[config.mk]
export PLATFORM = asap7
export DESIGN_NAME = messbauer_velocity_reference_generator
export DESIGN_NICKNAME = d
export VERILOG_FILES = /design/src/rtl/messbauer_velocity_reference_generator.sv
export SDC_FILE = /design/constraint.sdc
export NUM_CORES = 1
export LEC_CHECK = 0
export ABC_AREA = 1
export BUFFER_PORTS_ARGS = -buffer_cell BUFx4_ASAP7_75t_R
export CAP_MARGIN = 0
export CORE_ASPECT_RATIO = 1.2
export CORE_MARGIN = 1
export CORE_UTILIZATION = 61
export CORNER = TC
export CTS_CLUSTER_DIAMETER = 5
export CTS_CLUSTER_SIZE = 20
export DETAILED_ROUTE_END_ITERATION = 12
export PLACE_DENSITY_LB_ADDON = 0.3
export SYNTH_ARGS = -nofsm -noshare
export SYNTH_HDL_FRONTEND = slang
export SYNTH_SLANG_ARGS = --single-unit
[constraint.sdc]
# times in ps, capacitances in fF
create_clock -name clk -period 550 [get_ports clk]
set_clock_uncertainty 5 [all_clocks]
set_input_delay 55 -clock clk [delete_from_list [all_inputs] [get_ports clk]]
set_output_delay 55 -clock clk [all_outputs]
set_load 2 [all_outputs]
[src/rtl/messbauer_velocity_reference_generator.sv]
// Velocity reference generator for the Moessbauer drive DAC.
// Produces a sawtooth or symmetric triangle staircase of 2^CHANNEL_BITS
// steps per slope, each step held CHANNEL_CLOCKS cycles. A spectrum channel
// index, a channel-change strobe, a period-start pulse and a slope flag are
// provided alongside, so the counting side can address spectrum channels.
//
// Control semantics (no valid/ready handshake on this block):
//   enable       - level; sampled at every period boundary and in IDLE.
//   mode         - level; latched only when a period starts.
//   sync_restart - level; any edge with it high while running restarts
//                  the period at channel 0.
// All outputs are registered; channel, out_value and channel_strobe change
// on the same edge. dbg_state exposes the FSM state for checkers.
module messbauer_velocity_reference_generator #(
  parameter int OUT_WIDTH      = 12,
  parameter int CHANNEL_BITS   = 9,
  parameter int CHANNEL_CLOCKS = 16
) (
  input  logic                    clk,
  input  logic                    areset_n,
  input  logic                    enable,
  input  logic                    mode,
  input  logic                    sync_restart,
  output logic [OUT_WIDTH-1:0]    out_value,
  output logic [CHANNEL_BITS:0]   channel,
  output logic                    channel_strobe,
  output logic                    period_start,
  output logic                    slope_up,
  output logic                    busy,
  output logic [1:0]              dbg_state
);

  localparam int SHIFT = OUT_WIDTH - CHANNEL_BITS;
  localparam int DW    = (CHANNEL_CLOCKS > 1) ? $clog2(CHANNEL_CLOCKS) : 1;
  localparam logic [DW-1:0]         DWELL_LAST = DW'(CHANNEL_CLOCKS - 1);
  // Last channel of the rising slope (N-1) and of the falling slope (2N-1).
  localparam logic [CHANNEL_BITS:0] CH_UP_LAST = (CHANNEL_BITS+1)'((2 ** CHANNEL_BITS) - 1);
  localparam logic [CHANNEL_BITS:0] CH_DN_LAST = '1;

  typedef enum logic [1:0] {
    ST_IDLE     = 2'd0,
    ST_RUN_UP   = 2'd1,
    ST_RUN_DOWN = 2'd2
  } state_t;

  state_t                  r_state;
  logic [DW-1:0]           r_dwell;
  logic [CHANNEL_BITS:0]   r_channel;
  logic [OUT_WIDTH-1:0]    r_out;
  logic                    r_strobe;
  logic                    r_period_start;
  logic                    r_slope_up;
  logic                    r_mode;

  logic [CHANNEL_BITS:0]   w_ch_next;
  logic [CHANNEL_BITS-1:0] w_code_up;
  logic [CHANNEL_BITS-1:0] w_code_dn;
  logic [OUT_WIDTH-1:0]    w_out_up;
  logic [OUT_WIDTH-1:0]    w_out_dn;
  logic                    w_running;
  logic                    w_dwell_done;
  logic                    w_period_end;
  logic                    w_boundary;
  logic                    w_start;
  logic                    w_stop;

  // DAC code of the next channel. On the falling slope channel c maps to
  // 2N-1-c, which is the bitwise inverse of the low CHANNEL_BITS of c.
  assign w_ch_next = r_channel + 1'b1;
  assign w_code_up = w_ch_next[CHANNEL_BITS-1:0];
  assign w_code_dn = ~w_ch_next[CHANNEL_BITS-1:0];
  assign w_out_up  = OUT_WIDTH'(w_code_up) << SHIFT;
  assign w_out_dn  = OUT_WIDTH'(w_code_dn) << SHIFT;

  // Period boundary decode: a sawtooth ends at the top of RUN_UP, a triangle
  // at the bottom of RUN_DOWN. sync_restart overrides everything while running.
  assign w_running    = (r_state != ST_IDLE);
  assign w_dwell_done = (r_dwell == DWELL_LAST);
  assign w_period_end = ((r_state == ST_RUN_UP)   && (r_channel == CH_UP_LAST) && !r_mode) ||
                        ((r_state == ST_RUN_DOWN) && (r_channel == CH_DN_LAST));
  assign w_boundary   = w_running && !sync_restart && w_dwell_done && w_period_end;
  assign w_start      = (!w_running && enable) ||
                        (w_running && sync_restart) ||
                        (w_boundary && enable);
  assign w_stop       = w_boundary && !enable;

  // Main FSM: period start/stop, dwell counting and channel stepping.
  always_ff @(posedge clk or negedge areset_n) begin
    if (!areset_n) begin
      r_state        <= ST_IDLE;
      r_dwell        <= '0;
      r_channel      <= '0;
      r_out          <= '0;
      r_strobe       <= 1'b0;
      r_period_start <= 1'b0;
      r_slope_up     <= 1'b0;
      r_mode         <= 1'b0;
    end else begin
      r_strobe       <= 1'b0;
      r_period_start <= 1'b0;
      if (w_start) begin
        r_state        <= ST_RUN_UP;
        r_dwell        <= '0;
        r_channel      <= '0;
        r_out          <= '0;
        r_strobe       <= 1'b1;
        r_period_start <= 1'b1;
        r_slope_up     <= 1'b1;
        r_mode         <= mode;
      end else if (w_stop) begin
        r_state    <= ST_IDLE;
        r_dwell    <= '0;
        r_channel  <= '0;
        r_out      <= '0;
        r_slope_up <= 1'b0;
      end else if (w_running) begin
        if (!w_dwell_done) begin
          r_dwell <= r_dwell + 1'b1;
        end else begin
          r_dwell   <= '0;
          r_channel <= w_ch_next;
          r_strobe  <= 1'b1;
          if ((r_state == ST_RUN_UP) && (r_channel != CH_UP_LAST)) begin
            r_out <= w_out_up;
          end else begin
            // Falling slope, or the triangle turn-around from channel N-1 to N.
            r_out <= w_out_dn;
            if (r_state == ST_RUN_UP) begin
              r_state    <= ST_RUN_DOWN;
              r_slope_up <= 1'b0;
            end
          end
        end
      end
    end
  end

  assign out_value      = r_out;
  assign channel        = r_channel;
  assign channel_strobe = r_strobe;
  assign period_start   = r_period_start;
  assign slope_up       = r_slope_up;
  assign busy           = w_running;
  assign dbg_state      = r_state;

endmodule
==> impl_metrics.toml, run 1 <==
[synth]
synth_cells = 186
yosysWarnings = 1
async_reset_ff_share_pct = 100
yosysMostFrequentCell = "INVx1"
synth_commonest_cells = "INVx1, DFFASRHQNx1, OAI21x1, NAND2x1, XOR2x2"
synth.top_cells.by_area = "DFFASRHQNx1, XOR2x2, OAI21x1, NAND2x1, INVx1"
yosys_register_bits = 28
synth_ff_type = "DFFASRHQNx1"
ys_types = 23
ys_seq_area_share_pct = 41.1
avgSynthCellArea_sq_um = 0.139
yosysTopAreaCell = "DFFASRHQNx1"
synth_area_sq_um = 25.8
synth_top_area_share_pct = 41.1

[sta]
hold_violations = 0
fin_hold_ws_ps = 15.0
drv_slew = 0
rsz0062_at_grt = "false"
max_slew.worst_pin.slew_ps = 110
setup_tns_ps = 0
fin_crit_ps = 352
maxSlewHeadroom_pct = 65.5
setup_viol = 0
max_freq_ghz = 2.84
finalCritPeriodShare_pct = 64.1

[status]
outcome = "finished, final reports clean"

[run]
drv_cap = 0

[critical_path]
end_kind = "flop"
arrival_ps = 379
slowest_stage = "DFFASRHQNx1"
critPathBufInv = 0
worstPathMaxFanout = 18
worstRegToRegCells = 8
worstSetupPathType = "reg2reg"
cp.required_ps = 577
cp_slowest_stage_delay_ps = 85
worstPathCellList = "NOR2x2, NAND2x2, NOR2x2, NAND3x1, OAI21x1, AOI21x1, NAND2x2, OAI21x1"
path_depth = 8
reg2reg_from = "channel[0]"
crit_family = "simple AND/OR/NAND/NOR gates"
crit_path_start_kind = "flop"
startpoint = "channel[0]"

[cells_and_area]
finalInstanceArea_sq_um = 31.3
drive_gt1_share_pct = 30.6
stdcell_count = 294
diodes = 0
syn2layout_area_growth_pct = 21.0
fin_nets = 248

[grt]
overflow = 0
grt_pass1_vias = 1559
track_usage_pct = 7.12
grt_max_degree = 29
grt_pass1_wl_microns = 666

[pwr]
p_int_uw = 149
p_total_uw = 258
cellPowerDensity_nw_per_um2 = 8270
ir_drop_mv = 3.63
switching_share_pct = 42.3
p_leak_uw = 0.0232
p_sw_uw = 109
comb_power_share_pct = 56.6
clockPowerShare_pct = 11.3
p_seq_share_pct = 32.1

[route]
antenna_left = 0
drtIter0Drc = 12
dr.pass1.iters = 3
drt_wl_total_microns = 379
vias = 1590
wl_per_cell_microns = 1.29
vias_per_cell = 5.41
drc_errors = 0

[hold_path]
worstHoldPathType = "in2reg"
worstHoldStart = "mode"
hold_depth = 3

[placement]
dp.final_hpwl_microns = 304
placed_cell_area_sq_um = 30.8
post-place-cells = 289
io_buffers = 29
finalWeightedCongestion = 0.520

[floorplan]
rows = 26
dieWidth_microns = 7.94
io_pins = 33
fp.dieH_microns = 9.13
initial_utilization_pct = 62.5
core_sq_um = 41.3
die_area_sq_um = 72.5

[cts]
cts_tree = "built"
clkLatencyLatePin_ps = 51
htree_levels = 1
cts_made_buffers = 3
postCtsSetupBuffers = 0
cts_max_path_buffers = 2
clock-sinks = 28
cts.clk_slew.worst_paths_ps = 46
ctsResizeCount = 0
cts-root-buf = "BUFx2"
## tightest hold or removal path, stage by stage
cell and delay [ps]:
BUFx4 22, INVx1 9, OAI21x1 9
## registers in the layout, indices dropped and copies added (netlist names)
| name | cells |
|---|---|
| r_dwell | 4 |
| period_start | 1 |
| out_value | 9 |
| dbg_state | 2 |
| r_mode | 1 |
| channel_strobe | 1 |
| channel | 10 |
## logic make-up after synthesis
logic type      count (synthesis)  share of synthesized area (%)
xor+xnor                       19                           11.8
simple gates                   59                           22.9
compound gates                 31                           13.9
buf+inv                        47                           9.99
other cells                     2                          0.339
flops                          28                           41.1
## cells in the final DEF, fill, tap and decap left out
cell type | netlist | routed
XOR2x2 | 19 | 19
NAND2x1 | 22 | 22
NOR2x2 | 3 | 3
AOI21x1 | 5 | 5
AO21x2 | 1 | 1
TIELOx1 | 1 | 3
OA21x2 | 1 | 1
DFFASRHQNx1 | 28 | 28
BUFx8 | 0 | 1
OAI21x1 | 24 | 24
BUFx2 | 4 | 4
INVx2 | 3 | 3
AND3x1 | 4 | 4
INVx1 | 37 | 37
NAND3x1 | 4 | 4
NAND2x2 | 3 | 3
AND2x2 | 8 | 8
OR3x1 | 2 | 2
TIEHIx1 | 1 | 28
NOR2x1 | 11 | 11
OR2x2 | 1 | 1
BUFx4 | 0 | 29
AND3x4 | 1 | 1
## power groups by stage
stage,sequential [uW],combinational [uW],clock [uW]
floorplan,83.7,120,0
global placement,84.5,147,0
detailed placement,85.0,147,0
CTS,83.0,147,29.6
global route,83.8,154,30.7
finish,82.9,146,29.2
## per-layer routing
layer	part of all wire, %	wire, microns	up-vias	global-route usage (%)
M1	-	-	631	-
M5	4.0	15	0	2.57
M3	52	197	86	14.1
M2	34	129	849	15.9
M6	0	0	0	0
M4	9.8	37	24	2.33
M7	0	0	-	0
## worst paths after layout
check	slack, ps	to
min in group asynchronous	16	out_value[8]
max reg2reg	198	out_value[3]
min reg2reg	63	dbg_state[1]
max in group asynchronous	499	period_start
max	198	out_value[3]
min	15	r_mode
## final cells by class
type | count | area, sq um
Multi-Input combinational cell | 109 | 12.6
Tap cell | 52 | 1.52
Fill cell | 218 | 10.1
Tie cell | 31 | 1.36
Timing Repair Buffer | 30 | 3.03
Inverter | 40 | 1.79
Clock buffer | 4 | 0.394
Sequential cell | 28 | 10.6
## what timing repair did
action                                  in CTS  in global routing
hold buffers                                 0                  1
endpoints found under the setup margin       0                  0
hold endpoints to repair                     0                  1
## metrics by stage
| step | setup WS (ps) | util, % |
|---|---|---|
| final | 198 | 75.7 |
| after floorplan | 221 | - |
| after CTS | 200 | 75.5 |
| after detailed placement | 198 | 74.5 |
| after global routing | 183 | 75.7 |
| after global placement | 195 | 74.5 |
(Power assumes the default switching activity.)
==> run 2: changes to the inputs <==
--- a/config.mk
+++ b/config.mk
@@ -10,7 +10,7 @@
 export CAP_MARGIN = 0
 export CORE_ASPECT_RATIO = 1.2
 export CORE_MARGIN = 1
-export CORE_UTILIZATION = 61
+export CORE_UTILIZATION = 57
 export CORNER = TC
 export CTS_CLUSTER_DIAMETER = 5
 export CTS_CLUSTER_SIZE = 20
==> constraint.sdc (replaced) <==
# times in ps, capacitances in fF
create_clock -name clk -period 365 [get_ports clk]
set_clock_uncertainty 5 [all_clocks]
set_input_delay 36.5 -clock clk [delete_from_list [all_inputs] [get_ports clk]]
set_output_delay 36.5 -clock clk [all_outputs]
set_load 2 [all_outputs]
==> run 2 against run 1 <==
Effect of this change:
- non-clock buffer count up 4
- worst setup slack lost 170 ps
- sequential share of layout area decreased by 0.47 points
- register-to-register slack got worse by 170 ps
- highest routed layer unchanged
- clock power rose by 52%
- largest power group unchanged
==> impl_metrics.toml, run 2 (synthesis gave the netlist of run 1 again) <==
[grt]
grt_max_degree = 29
grt_pass1_wl_microns = 692
grt_pass1_vias = 1648
overflow = 0
track_usage_pct = 7.01

[cells_and_area]
largest_register_ff_count = 10
stdcell_count = 300
syn2layout_area_growth_pct = 22.7
final_cell_mix = "INVx1, BUFx4, DFFASRHQNx1, TIEHIx1, OAI21x1"
drive_gt1_share_pct = 31.7
final_common_cell = "INVx1"
fin_nets = 252
diodes = 0

[pwr]
p_leak_uw = 0.0236
ir_drop_mv = 2.58
p_total_uw = 396
cellPowerDensity_nw_per_um2 = 12500

[sta]
setup_viol = 0
fin_crit_ps = 337
max_slew.worst_pin.slew_ps = 124
drv_slew = 0
finalCritPeriodShare_pct = 92.2
setup_tns_ps = 0
rsz0062_at_grt = "false"
maxSlewHeadroom_pct = 61.3
hold_violations = 0
fin_hold_ws_ps = 11.9
max_freq_ghz = 2.97

[critical_path]
slowest_stage = "DFFASRHQNx1"
crit_family = "simple AND/OR/NAND/NOR gates"
crit_path_start_kind = "flop"
end_kind = "flop"
cp_slowest_stage_delay_ps = 86
crit_top_cell = "NOR2x2"
arrival_ps = 364
rrSetupSlack_ps = 28
critPathBufInv = 0
worstSetupPathType = "reg2reg"
cp.required_ps = 392
worstPathMaxFanout = 9
worstPathCellList = "NOR2x2, NAND2x2, NOR2x2, AND2x2, OR3x1, XOR2x2, OAI21x1"
reg2reg_from = "channel[0]"
startpoint = "channel[0]"

[route]
dr.pass1.iters = 2
drc_errors = 0
wl_m3_microns = 216
vias = 1611
m2Wirelength_microns = 132
wl_per_cell_microns = 1.33
drtIter0Drc = 21
drt_wl_total_microns = 400
vias_per_cell = 5.37
dr_wl_m4_microns = 31
antenna_left = 0

[cts]
htree_levels = 1
cts_made_buffers = 3
cts_max_path_buffers = 2
ctsResizeCount = 0
postCtsSetupBuffers = 0
cts_tree = "built"
clock-sinks = 28
cts.clk_slew.worst_paths_ps = 47
clkLatencyLatePin_ps = 52
hold_buffers = 3
cts-root-buf = "BUFx2"

[placement]
post-place-cells = 293
io_buffers = 29
finalWeightedCongestion = 0.493
dp.final_hpwl_microns = 322

[status]
outcome = "finished, final reports clean"

[floorplan]
rows = 27
die_area_sq_um = 76.4
fp.dieH_microns = 9.37
dieWidth_microns = 8.15
initial_utilization_pct = 58.1
core_sq_um = 44.5
io_pins = 33

[hold_path]
worstHoldPathType = "in2reg"
worstHoldStart = "enable"

[run]
drv_cap = 0
[run 2: cell types whose count changed in the layout (fill, tap and decap cells not counted), sizes merged]
cell / before / now
BUF: 34 / 38
[run 2: worst paths after layout]
path / to / cells past startpoint
setup / recovery: out_value[11] / 7
hold / removal: r_mode / 4
setup reg to reg: out_value[11] / 7
hold reg to reg: dbg_state[1] / 1
max in group asynchronous: out_value[7] / 3
min in group asynchronous: out_value[9] / 3
[run 2: routing by layer]
metal,share of wire (%),vias up,global-route usage [%]
M1,-,639,-
M2,33,873,13.2
M3,54,75,15.7
M4,7.8,24,1.90
M5,5.0,0,3.11
M6,0,0,0
M7,0,-,0
[run 2: area by class of cell]
type | count | area, sq um
Fill cell | 248 | 12.8
Tie cell | 31 | 1.36
Clock buffer | 4 | 0.394
Sequential cell | 28 | 10.6
Inverter | 40 | 1.79
Tap cell | 54 | 1.57
Multi-Input combinational cell | 109 | 12.6
Timing Repair Buffer | 34 | 3.41
[run 2: per-stage QoR]
stage               util, %  cell area [sq um]  setup WS [ps]
global route           71.3               31.7           16.1
finish                 71.3               31.7           28.4
global placement       69.9               31.1           38.6
detailed placement     69.9               31.1           32.9
floorplan                 -               27.1           36.2
CTS                    71.3               31.7           25.6
[run 2: worst register-to-register path, stage delays in order, from the launching register on]
cell and delay [ps]:
DFFASRHQNx1 86, NOR2x2 28, NAND2x2 27, NOR2x2 24
AND2x2 28, OR3x1 60, XOR2x2 46, OAI21x1 12
[run 2: power by group]
part / internal, uW / switching (uW) / total [uW] / leakage (uW)
clock network: 17.8 / 26.6 / 44.3 / 0.000443
registers: 106 / 19.6 / 126 / 0.00431
logic: 105 / 121 / 226 / 0.0189
total: 229 / 167 / 396 / 0.0236
==> run 3: changes to the inputs <==
--- a/config.mk
+++ b/config.mk
@@ -16,6 +16,7 @@
 export CTS_CLUSTER_SIZE = 20
 export DETAILED_ROUTE_END_ITERATION = 12
 export PLACE_DENSITY_LB_ADDON = 0.3
+export REMOVE_ABC_BUFFERS = 1
 export SYNTH_ARGS = -nofsm -noshare
 export SYNTH_HDL_FRONTEND = slang
 export SYNTH_SLANG_ARGS = --single-unit
==> run 3 against run 2 <==
Effect of this change:
- register-to-register slack improved by 4 ps
- critical endpoint is now out_value[8]
- routed wire length fell by 5.8%
- global-route usage fell by 0.27 points
- largest cell class unchanged
- non-clock buffer count rose by 1
- worst setup slack improved by 4.2 ps
- critical path depth did not move
- maximum frequency rose by 1.3%
- clock power fell by 23%
- combinational power barely moved
- critical path type unchanged
==> impl_metrics.toml, run 3 (synthesis gave the netlist of run 1 again) <==
[placement]
pre_cts_slack_ps = 35.4
finalWeightedCongestion = 0.510
io_buffers = 29
dp.final_hpwl_microns = 297

[grt]
grt_pass1_vias = 1591
grt_max_degree = 19
grt_pass1_wl_microns = 672
track_usage_pct = 6.74
overflow = 0

[route]
drtIter0Drc = 12
wl_per_cell_microns = 1.26
vias = 1557
drt_wl_total_microns = 377
dr.pass1.iters = 2
drc_errors = 0
antenna_left = 0
vias_per_cell = 5.19

[cells_and_area]
final_cell_mix = "INVx1, BUFx4, DFFASRHQNx1, TIEHIx1, OAI21x1"
diodes = 0
largest_register_ff_count = 10
fin_nets = 253
seq_area_sq_um = 10.6
syn2layout_area_growth_pct = 22.3
final_common_cell = "INVx1"
drive_gt1_share_pct = 31.7
multi_input_area_sq_um = 12.6
n_fill_cell = 241

[sta]
max_freq_ghz = 3.01
rsz0062_at_grt = "false"
fin_crit_ps = 332
max_slew.worst_pin.slew_ps = 110
finalCritPeriodShare_pct = 91.1
maxSlewHeadroom_pct = 65.8
setup_tns_ps = 0
setup_slack_ps = 32.6
drv_slew = 0
setup_viol = 0
hold_violations = 0

[critical_path]
end_kind = "flop"
worstPathCellList = "NOR2x2, NAND2x2, NOR2x2, AND2x2, OR3x1, XOR2x2, OAI21x1"
worstSetupPathType = "reg2reg"
cp.required_ps = 393
arrival_ps = 361
crit_path_start_kind = "flop"
crit_top_cell = "NOR2x2"
slowest_stage = "DFFASRHQNx1"
worstPathMaxFanout = 9
cp_slowest_stage_delay_ps = 85

[pwr]
comb_power_share_pct = 58.6
p_seq_share_pct = 32.6
cellPowerDensity_nw_per_um2 = 12200
p_int_uw = 220
p_sw_uw = 165
switching_share_pct = 42.9
ir_drop_mv = 2.57
p_leak_uw = 0.0234
clockPowerShare_pct = 8.9

[floorplan]
fp.dieH_microns = 9.37
rows = 27
dieWidth_microns = 8.15
die_area_sq_um = 76.4
initial_utilization_pct = 58.1
core_sq_um = 44.5
io_pins = 33

[cts]
clkLatencyLatePin_ps = 52
ctsResizeCount = 0
cts_made_buffers = 3
cts_tree = "built"
hold_buffers = 4
postCtsSetupBuffers = 0
cts_max_path_buffers = 2
clock-sinks = 28
cts-root-buf = "BUFx2"
htree_levels = 1
cts.clk_slew.worst_paths_ps = 43

[status]
outcome = "finished, final reports clean"

[hold_path]
worstHoldPathType = "in2async"

[run]
drv_cap = 0
## run 3: cell types whose count changed in the layout (fill, tap and decap cells not counted)
cell / previous run / this run
BUFx2: 6 / 7
BUFx8: 1 / 0
## run 3: worst max-delay path, delay by kind of cell (launching register included)
kind / cells / cell delay [ps]
AOI/OAI and AO/OA: 1 / 12
xor gates and xnor gates: 1 / 45
and+or+nand+nor: 5 / 164
DFF: 1 / 85
## run 3: cell type report
| class | instances | area share [%] |
|---|---|---|
| repair buffers | 35 | 11.0 |
| tie cells | 31 | 4.29 |
| well taps | 54 | 4.98 |
| inverters | 40 | 5.68 |
| clock buffers | 3 | 0.692 |
| multi-input cells | 109 | 39.7 |
| flip-flops and latches | 28 | 33.6 |
## run 3: power by group through the flow
stage / logic (uW) / clock network, uW / registers [uW]
2_1_floorplan: 166 / 0 / 126
3_5_place_dp: 226 / 0 / 128
3_3_place_gp: 225 / 0 / 128
5_1_grt: 237 / 36.8 / 127
4_1_cts: 228 / 34.9 / 126
6_report: 226 / 34.2 / 125
## run 3: final timing paths
| kind | start | end | slack (ps) | depth (start not counted) |
|---|---|---|---|---|
| hold reg to reg | dbg_state[1] | dbg_state[1] | 64 | 1 |
| min in group clk | enable | r_mode | 9 | 4 |
| max in group asynchronous | areset_n | channel[7] | 282 | 4 |
| hold / removal | areset_n | channel[3] | 7 | 3 |
| setup reg to reg | channel[0] | out_value[8] | 33 | 7 |
| setup / recovery | channel[0] | out_value[8] | 33 | 7 |
## run 3: routing by layer
| layer | wire length (microns) | vias to the layer above | part of all wire [%] | global-route usage [%] |
|---|---|---|---|---|
| M7 | 0 | - | 0 | 0 |
| M6 | 0 | 0 | 0 | 0 |
| M5 | 11 | 0 | 2.9 | 2.49 |
| M4 | 28 | 22 | 7.4 | 1.90 |
| M3 | 207 | 69 | 55 | 15.1 |
| M2 | 130 | 826 | 34 | 13.1 |
| M1 | - | 640 | - | - |
## run 3: stage by stage
stage               cells  cell area [sq um]  power [uW]  util, %  hold WS, ps
CTS                   300               31.6         389     71.0         6.68
detailed placement    293               31.1         355     69.9         47.6
global placement      293               31.1         353     69.9         46.7
floorplan             208               26.3         292        -         10.3
global route          300               31.6         402     71.0         5.33
finish                300               31.6         385     71.0         7.25
